File: src/rtl/hack_mem_pkg.sv
// Shared types and default widths for the SDRAM request arbiter.
package hack_mem_pkg;

   localparam int unsigned AW_DEFAULT = 20;
   localparam int unsigned DW_DEFAULT = 16;

   typedef enum logic {
      ARB   = 1'b0,
      ISSUE = 1'b1
   } arb_state_t;

endpackage

File: src/rtl/tag_fifo.sv
// In-order FIFO of channel tags for reads in flight to the SDRAM buffer.
module tag_fifo #(
   parameter int unsigned W     = 1,
   parameter int unsigned DEPTH = 4
) (
   input  logic                         clk,
   input  logic                         rst,
   input  logic                         push,
   input  logic [W-1:0]                 push_data,
   input  logic                         pop,
   output logic [W-1:0]                 head,
   output logic                         empty,
   output logic [$clog2(DEPTH+1)-1:0]   count
);

   localparam int unsigned PW = $clog2(DEPTH);
   localparam int unsigned CW = $clog2(DEPTH+1);

   logic [W-1:0]  mem [DEPTH];
   logic [PW-1:0] wr_ptr;
   logic [PW-1:0] rd_ptr;
   logic          do_push;
   logic          do_pop;

   // A pop frees a slot in the same cycle, so push+pop is legal when full.
   assign do_pop  = pop && (count != '0);
   assign do_push = push && ((count != CW'(DEPTH)) || do_pop);
   assign empty   = (count == '0);
   assign head    = mem[rd_ptr];

   always_ff @(posedge clk) begin
      if (do_push) begin
         mem[wr_ptr] <= push_data;
      end
   end

   // Pointers are DEPTH-sized (power of two), so they wrap naturally.
   always_ff @(posedge clk or posedge rst) begin
      if (rst) begin
         wr_ptr <= '0;
         rd_ptr <= '0;
         count  <= '0;
      end else begin
         if (do_push) begin
            wr_ptr <= wr_ptr + PW'(1);
         end
         if (do_pop) begin
            rd_ptr <= rd_ptr + PW'(1);
         end
         case ({do_push, do_pop})
            2'b10:   count <= count + CW'(1);
            2'b01:   count <= count - CW'(1);
            default: count <= count;
         endcase
      end
   end

endmodule

File: src/rtl/mem_req_arbiter.sv
// Round-robin arbiter funnelling per-channel memory requests into one SDRAM
// buffer port, routing in-order read returns back to the issuing channel.
module mem_req_arbiter
   import hack_mem_pkg::*;
#(
   parameter int unsigned NCH   = 2,
   parameter int unsigned AW    = AW_DEFAULT,
   parameter int unsigned DW    = DW_DEFAULT,
   parameter int unsigned DEPTH = 4
) (
   input  logic                         clk50,
   input  logic                         reset,
   input  logic [NCH-1:0]               req_valid,
   input  logic [NCH-1:0]               req_we,
   input  logic [NCH*AW-1:0]            req_addr,
   input  logic [NCH*DW-1:0]            req_wdata,
   output logic [NCH-1:0]               req_ready,
   output logic [NCH-1:0]               rsp_valid,
   output logic [DW-1:0]                rsp_data,
   output logic                         buf_wrreq,
   output logic [AW-1:0]                buf_addr,
   output logic [DW-1:0]                buf_data,
   output logic                         buf_rw,
   input  logic                         buf_full,
   input  logic                         rd_valid,
   input  logic [DW-1:0]                rd_data,
   output logic [$clog2(DEPTH+1)-1:0]   outstanding,
   output logic                         err_orphan
);

   localparam int unsigned TW = (NCH > 1) ? $clog2(NCH) : 1;
   localparam int unsigned CW = $clog2(DEPTH+1);

   arb_state_t     state;
   arb_state_t     next_state;
   logic [TW-1:0]  rr_ptr;
   logic [TW-1:0]  rr_next;
   logic [TW-1:0]  gnt;
   logic [TW-1:0]  tag_q;
   logic [TW:0]    cand;
   logic [NCH-1:0] elig;
   logic [NCH-1:0] grant_oh;
   logic           found;
   logic           rd_room;
   logic           take;

   logic           fifo_push;
   logic           fifo_pop;
   logic [TW-1:0]  fifo_head;
   logic           fifo_empty;

   // Read room comes from the registered count only, keeping req_ready free of rd_valid.
   assign rd_room = (outstanding < CW'(DEPTH));

   always_comb begin
      elig = '0;
      for (int unsigned i = 0; i < NCH; i++) begin
         elig[i] = req_valid[i] & ~buf_full & (req_we[i] | rd_room);
      end
   end

   // First eligible channel at or after rr_ptr, modulo NCH.
   always_comb begin
      found = 1'b0;
      gnt   = '0;
      cand  = '0;
      for (int unsigned i = 0; i < NCH; i++) begin
         cand = {1'b0, rr_ptr} + (TW+1)'(i);
         if (cand >= (TW+1)'(NCH)) begin
            cand = cand - (TW+1)'(NCH);
         end
         if (!found && elig[cand[TW-1:0]]) begin
            found = 1'b1;
            gnt   = cand[TW-1:0];
         end
      end
   end

   always_comb begin
      rr_next = gnt + TW'(1);
      if (32'(gnt) == NCH - 1) begin
         rr_next = '0;
      end
   end

   assign grant_oh = NCH'(1) << gnt;

   always_ff @(posedge clk50 or posedge reset) begin
      if (reset) begin
         state <= ARB;
      end else begin
         state <= next_state;
      end
   end

   // Next state and the acceptance strobe, which must coincide with the grant cycle.
   always_comb begin
      next_state = state;
      take       = 1'b0;
      req_ready  = '0;
      case (state)
         ARB: begin
            if (found) begin
               take       = 1'b1;
               next_state = ISSUE;
               if (!reset) begin
                  req_ready = grant_oh;
               end
            end
         end
         ISSUE: begin
            next_state = ARB;
         end
         default: begin
            next_state = ARB;
         end
      endcase
   end

   always_ff @(posedge clk50 or posedge reset) begin
      if (reset) begin
         rr_ptr    <= '0;
         tag_q     <= '0;
         buf_wrreq <= 1'b0;
         buf_addr  <= '0;
         buf_data  <= '0;
         buf_rw    <= 1'b0;
      end else begin
         buf_wrreq <= take;
         if (take) begin
            rr_ptr   <= rr_next;
            tag_q    <= gnt;
            buf_addr <= req_addr[gnt*AW +: AW];
            buf_data <= req_wdata[gnt*DW +: DW];
            buf_rw   <= req_we[gnt];
         end
      end
   end

   assign fifo_push = (state == ISSUE) && !buf_rw;
   assign fifo_pop  = rd_valid && !fifo_empty;

   tag_fifo #(
      .W     (TW),
      .DEPTH (DEPTH)
   ) u_tag_fifo (
      .clk       (clk50),
      .rst       (reset),
      .push      (fifo_push),
      .push_data (tag_q),
      .pop       (fifo_pop),
      .head      (fifo_head),
      .empty     (fifo_empty),
      .count     (outstanding)
   );

   // Read return steering; data with no read in flight is dropped and flagged.
   always_ff @(posedge clk50 or posedge reset) begin
      if (reset) begin
         rsp_valid  <= '0;
         rsp_data   <= '0;
         err_orphan <= 1'b0;
      end else begin
         rsp_valid <= fifo_pop ? (NCH'(1) << fifo_head) : '0;
         if (fifo_pop) begin
            rsp_data <= rd_data;
         end
         if (rd_valid && fifo_empty) begin
            err_orphan <= 1'b1;
         end
      end
   end

endmodule

File: config.mk
export PLATFORM = asap7
export DESIGN_NAME = mem_req_arbiter
export DESIGN_NICKNAME = d
export VERILOG_FILES = /design/src/rtl/hack_mem_pkg.sv /design/src/rtl/tag_fifo.sv /design/src/rtl/mem_req_arbiter.sv
export SDC_FILE = /design/constraint.sdc
export NUM_CORES = 1
export LEC_CHECK = 0
export BUFFER_PORTS_ARGS = -buffer_cell BUFx4_ASAP7_75t_R
export CAP_MARGIN = 15
export CORE_UTILIZATION = 45
export CORNER = BC
export CTS_CLUSTER_SIZE = 8
export DETAILED_ROUTE_END_ITERATION = 6
export PLACE_DENSITY_LB_ADDON = 0.1
export SLEW_MARGIN = 20
export SYNTH_ARGS = -nofsm -noshare
export SYNTH_HDL_FRONTEND = slang
export SYNTH_SLANG_ARGS = --single-unit
File: constraint.sdc
# times in ps, capacitances in fF
create_clock -name clk50 -period 260 [get_ports clk50]
set_input_delay 52 -clock clk50 [delete_from_list [all_inputs] [get_ports clk50]]
set_output_delay 52 -clock clk50 [all_outputs]
set_load 0.5 [all_outputs]
-- Word-level counts from Yosys, hierarchy flattened
Memory sizes are Yosys's and may differ from the RTL's.
Index checks and enable logic that the tools add are counted.
- bits in writable memories: 4
- bits in read-only memories: 0
- memories kept: 1
- output and inout bits: 62
- bits in latches: 0
- bits in registers: 67
- word-level logic and storage cells: 80
- memories (name ; depth ; bits a word ; read ports ; clocked after Yosys merged registers in ; wr ports ; line ; RTL):
    u_tag_fifo.mem ; 4 ; 1 ; 1 ; 0 ; 1 ; tag_fifo.sv:19 ; logic [W-1:0] mem [DEPTH];
- bitwise operators: 8
- reductions and logical operators: 13
- magnitude comparators: 6
- muxes and demuxes: 23
- add/subtract/negate cells: 8
- multipliers: 1
- shift operators: 4
- divide/modulo/power cells: 0
- equality and inequality tests: 3
- operator list (cell ; count):
    $shiftx 40x7->20 ; 1
    $shiftx 32x6->16 ; 1
    $mux 1 ; 17
    $mux 2 ; 4
    $logic_and 1x1->1 ; 6
    $lt 1x2->1 const B ; 3
    $pmux 3 s2 ; 1
    $add 2x1->2 const B ; 2
    $and 1x1->1 ; 4
    $mul 1x3->4 const B ; 1
    $shl 1x1->2 const A ; 2
    $add 3x1->3 const B ; 1
    $logic_not 1->1 ; 3
    $logic_not 3->1 ; 1
    $lt 3x3->1 const B ; 1
    $ne 3x3->1 const B ; 1
    $reduce_bool 3->1 ; 1
    $sub 3x1->3 const B ; 1
    $add 1x1->2 const B ; 1
    $eq 2x1->1 const B ; 1
    $eq 2x2->1 const B ; 1
    $ge 1x2->1 const B ; 1
    $ge 2x2->1 const B ; 1
    $not 1->1 ; 2
    6 further kinds ; 8

-- Depth between registers and ports, before layout
- depth after elaboration: 13
- mapped depth: 7
- gate-level depth less buffers: 4

-- Cells and area by module
From an unflattened synthesis, not the netlist that was laid out.
- cells, all modules: 294
- area, all modules: 46.875 um^2
- by module, submodules not included (module ; cells each ; times used ; area an instance (um^2)):
    mem_req_arbiter ; 227 ; 1 ; 37.966
    tag_fifo ; 67 ; 1 ; 8.908

-- Worst setup path after synthesis
OpenSTA, ideal clock, no wires.
- path kind: input to output
- start: in reset
- end: out req_ready[1]
- stages: 2
- slack: -26.8 ps
- buffers on the path: 0
- arrival: 234.8 ps
- cell sequence: INVx1 > AND4x1
- word-level cells in the longest chain between the ends: 3
- RTL lines (element ; line ; RTL):
    start, declared ; mem_req_arbiter.sv:12 ; input logic reset,
    $mux 2 ; mem_req_arbiter.sv:106 ; if (!reset) begin
    $mux 2 ; mem_req_arbiter.sv:103 ; if (found) begin
    $mux 2 ; mem_req_arbiter.sv:101 ; case (state)
    end, declared ; mem_req_arbiter.sv:17 ; output logic [NCH-1:0] req_ready,
No other way between the ends.

-- Worst setup path after layout
- start: reg u_tag_fifo.count[2]
- end: out req_ready[0]
- word-level cells in the longest chain between the ends: 13
- RTL lines (element ; line ; RTL):
    start, declared ; tag_fifo.sv:13 ; output logic [$clog2(DEPTH+1)-1:0] count
    start signal, assigned ; tag_fifo.sv:51 ; 2'b10: count <= count + CW'(1);
    start signal, assigned ; tag_fifo.sv:52 ; 2'b01: count <= count - CW'(1);
    start signal, assigned ; tag_fifo.sv:53 ; default: count <= count;
    $lt 3x3->1 (*) ; mem_req_arbiter.sv:53 ; assign rd_room = (outstanding < CW'(DEPTH));
    $or 1x1->1 ; mem_req_arbiter.sv:58 ; elig[i] = req_valid[i] & ~buf_full & (req_we[i] | rd_room);
    $and 1x1->1 ; mem_req_arbiter.sv:58 ;
    $mux 1 (implied by the code) (2 in series) ; mem_req_arbiter.sv:72 ; if (!found && elig[cand[TW-1:0]]) begin
    $mux 1 ; mem_req_arbiter.sv:72 ;
    $logic_not 1->1 ; mem_req_arbiter.sv:72 ;
    $logic_and 1x1->1 ; mem_req_arbiter.sv:72 ;
    $mux 1 ; mem_req_arbiter.sv:72 ;
    $shl 1x1->2 ; mem_req_arbiter.sv:86 ; assign grant_oh = NCH'(1) << gnt;
    $mux 2 ; mem_req_arbiter.sv:106 ;
    $mux 2 (*) ; mem_req_arbiter.sv:103 ;
    $mux 2 (*) ; mem_req_arbiter.sv:101 ;
Every way passes the cells marked *; elsewhere a longest branch is shown, timed or not. The select of a mux whose other input is x is not followed.

==> impl_metrics.yaml <==
outcome:
  status: "finished, final reports clean"
drt:
  wl_m4_um: 110
  drt_first_pass_iters: 4
  wl_m3_um: 571
  detail_route.wl_per_cell_um: 1.72
  drc_errors: 0
  final_antenna_net_count: 0
  num_vias: 4362
  drt_iter0_markers: 77
  viasPerCell: 6.16
  m2Wirelength_um: 462
  routed_wirelength_um: 1220
global_routing:
  grt_pass1_wl_um: 1940
  track_usage_pct: 8.50
  grt_pass1_vias: 4104
  grt_max_degree: 67
  grt_overflow_total: 0
die:
  io_pins: 158
  chipHeight_um: 13.1
  num_rows: 40
  die-area_sq_um: 172
  coreArea_sq_um: 120
  start_util_pct: 46.6
  die_x_um: 13.1
sta:
  rsz0062_at_grt: "false"
  slew_headroom_pct: 55.1
  period_share_pct: 97.4
  hold_viol: 0
  fin_tns_setup_ps: 0
  setup_viol: 0
  worstMarginPinSlew_ps: 144
  period_needed_ps: 253
  max_freq_mhz: 3950
  clock_skew_ps: 2.81
  slew_violations: 0
clock_tree:
  cts_tree: "done"
  cts_buffers: 9
  cts_buffer_depth: 2
  cts_sinks: 70
  cts_hold_buf: 0
  clk_latency_ps: 46
  clkTransAtPathRegs_ps: 18
  cts-root-buf: "BUFx4"
  cts-htree-levels: 3
synth:
  synth_top_area_share_pct: 44.9
  ys.flop_type: "DFFASRHQNx1"
  synth_top_cell_by_area: "DFFASRHQNx1"
  synth-seq-cells: 70
  yosys-top-cells-area: "DFFASRHQNx1, OA21x2, NAND2x1"
  ys_async_sr_fraction_pct: 94.3
  synth_area_sq_um: 55.7
  yosysUniqueCellTypes: 28
  yosysWarnings: 1
  avgSynthCellArea_sq_um: 0.137
  synth-seq-area-share_pct: 47.0
  syn_inst: 406
power:
  p_sw_uw: 523
  p_clk_share_pct: 17.7
  swShare_pct: 30.2
  power_frac_comb_pct: 43.7
  p_int_uw: 1210
  p_leak_uw: 0.0426
  ir_worst_vdd_uv: 14400
  seqPwrFrac_pct: 38.5
  power_density_mw_per_mm2: 22400
min_path:
  hold_start: "rd_data[6]"
  hold-path-cell-count: 2
  holdPathEnd: "rsp_data[6]"
  holdCritPathClass: "input pin to register"
final_layout:
  fin_cells: 708
  multi_input_area_sq_um: 23.8
  fillers: 700
  drive_above_1_share_pct: 46.7
  antenna_cells: 0
  register_area_sq_um: 26.2
  fin_nets: 719
  area_growth_pct: 38.7
placement:
  dp.cells: 691
  dpl.hpwl_um: 927
  io_buffers: 157
  place_congestion: 0.549
worst_setup_path:
  worstPathMaxFanout: 4
  worstPathArrival_ps: 201
  cp-start-kind: "register"
  worstSetupPathType: "register to output pin"
  reg2reg_depth: 6
  ff2ff_setup_slack_ps: 54
  reg2reg_to: "buf_addr[2]"
  critPathCaptureType: "output pin"
  cp_data_required_time_ps: 208
  reg2reg_from: "u_tag_fifo.count[2]"
job:
  maxCapViolations: 0
cell usage in the layout, fill, tap and decap left out:
cell,synthesis,layout
OR4x1,4,4
INVx3,0,3
AO211x2,2,2
AO32x1,1,1
INVx2,1,2
NOR2x2,0,1
OA21x2,94,94
OA211x2,3,3
AND2x2,3,3
NOR2x1,5,4
BUFx3,4,9
OAI21x1,3,3
TIEHIx1,1,66
BUFx6f,4,2
NAND3x1,1,1
XNOR2x2,4,4
DFFASRHQNx1,66,66
NAND2x1,39,39
BUFx8,0,1
DFFHQNx1,4,4
NOR3x1,2,2
AOI21x1,5,5
AND3x1,4,4
AO21x1,22,22
AOI22x1,1,1
BUFx12,0,2
AOI211x1,2,2
BUFx4,0,166
INVx5,0,1
INVx1,69,68
AND4x1,4,4
OR3x1,39,39
logic make-up after synthesis:
logic type,Yosys count,synth area share [%]
AOI/OAI and AO/OA,133,24.9
and+or+nand+nor,101,16.5
buffers and inverters,97,10.4
DFF,70,47.0
xor gates and xnor gates,4,1.15
other,1,0.0785
metrics by stage:
step / hold WS (ps) / instance area (sq um) / worst slack (ps) / utilization [%] / power, uW
3_3_place_gp: 37.1 / 75.2 / 43.9 / 62.9 / 1430
6_report: 23.1 / 77.2 / 6.71 / 64.6 / 1730
3_5_place_dp: 37.3 / 75.2 / 43.3 / 62.9 / 1440
5_1_grt: 20.0 / 77.2 / 2.12 / 64.6 / 1790
4_1_cts: 21.6 / 77.1 / 1.19 / 64.5 / 1740
2_1_floorplan: 35.5 / 58.6 / 50.6 / - / 1170
sequential cells by signal, summed over array words and instances (netlist names):
signal,flops
buf_addr,20
buf_data,16
buf_rw,1
buf_wrreq,1
err_orphan,1
rr_ptr,1
rsp_data,16
rsp_valid,2
tag_q,1
u_tag_fifo.count,3
u_tag_fifo.mem,4
u_tag_fifo.rd_ptr,2
u_tag_fifo.wr_ptr,2
area by class of cell:
class / instances / share of cell area [%]
flip-flops and latches: 70 / 33.9
multi-input cells: 238 / 30.8
repair buffers: 168 / 22.1
inverters: 70 / 4.00
tie cells: 66 / 3.74
well taps: 80 / 3.02
clock buffers: 12 / 2.02
clock inverters: 4 / 0.415
power groups by stage:
stage | Sequential (uW) | Clock [uW] | Combinational (uW)
CTS | 667 | 312 | 762
finish | 667 | 307 | 756
detailed placement | 678 | 0 | 759
floorplan | 659 | 0 | 509
global route | 675 | 324 | 793
global placement | 676 | 0 | 753
how the worst max path moves through the flow:
stage	start	end	slack (ps)	depth (start not counted)
floorplan	reset	req_ready[1]	51	2
global placement	req_valid[0]	req_ready[0]	44	6
detailed placement	req_valid[0]	req_ready[0]	43	6
CTS	u_tag_fifo.count[2]	req_ready[0]	1	5
global route	u_tag_fifo.count[2]	req_ready[0]	2	5
finish	u_tag_fifo.count[2]	req_ready[0]	7	5
worst max-delay path: stages (launching register included):
cell and delay [ps]:
DFFASRHQNx1 55, OA211x2 30, NOR2x2 12, OR4x1 30, AOI21x1 9, BUFx4 18
metal layers:
layer  share of wire (%)  vias up  GRT usage [%]
M1                     -     1696              -
M5                   6.2        0           4.17
M2                    38     2298           18.5
M7                     0        -              0
M4                   9.0       96           3.37
M6                     0        0              0
M3                    47      272           16.0
Yosys cell counts, types with 3 or more instances:
master and number:
NAND2x1 39, INVx1 69, DFFASRHQNx1 66, OA211x2 3, BUFx3 4, XNOR2x2 4
DFFHQNx1 4, OR3x1 39, AO21x1 22, OR4x1 4, AOI21x1 5, NOR2x1 5
OA21x2 94, AND2x2 3, AND4x1 4, BUFx6f 4, BUFx2 17, OAI21x1 3
AND3x1 4
what timing repair did:
action / in CTS / in global routing
endpoints found under the setup margin: 0 / 1
setup buffers: 0 / 1
hold endpoints to repair: 0 / 0
resized for setup: 0 / 1
Power figures use the tool's default switching activity.
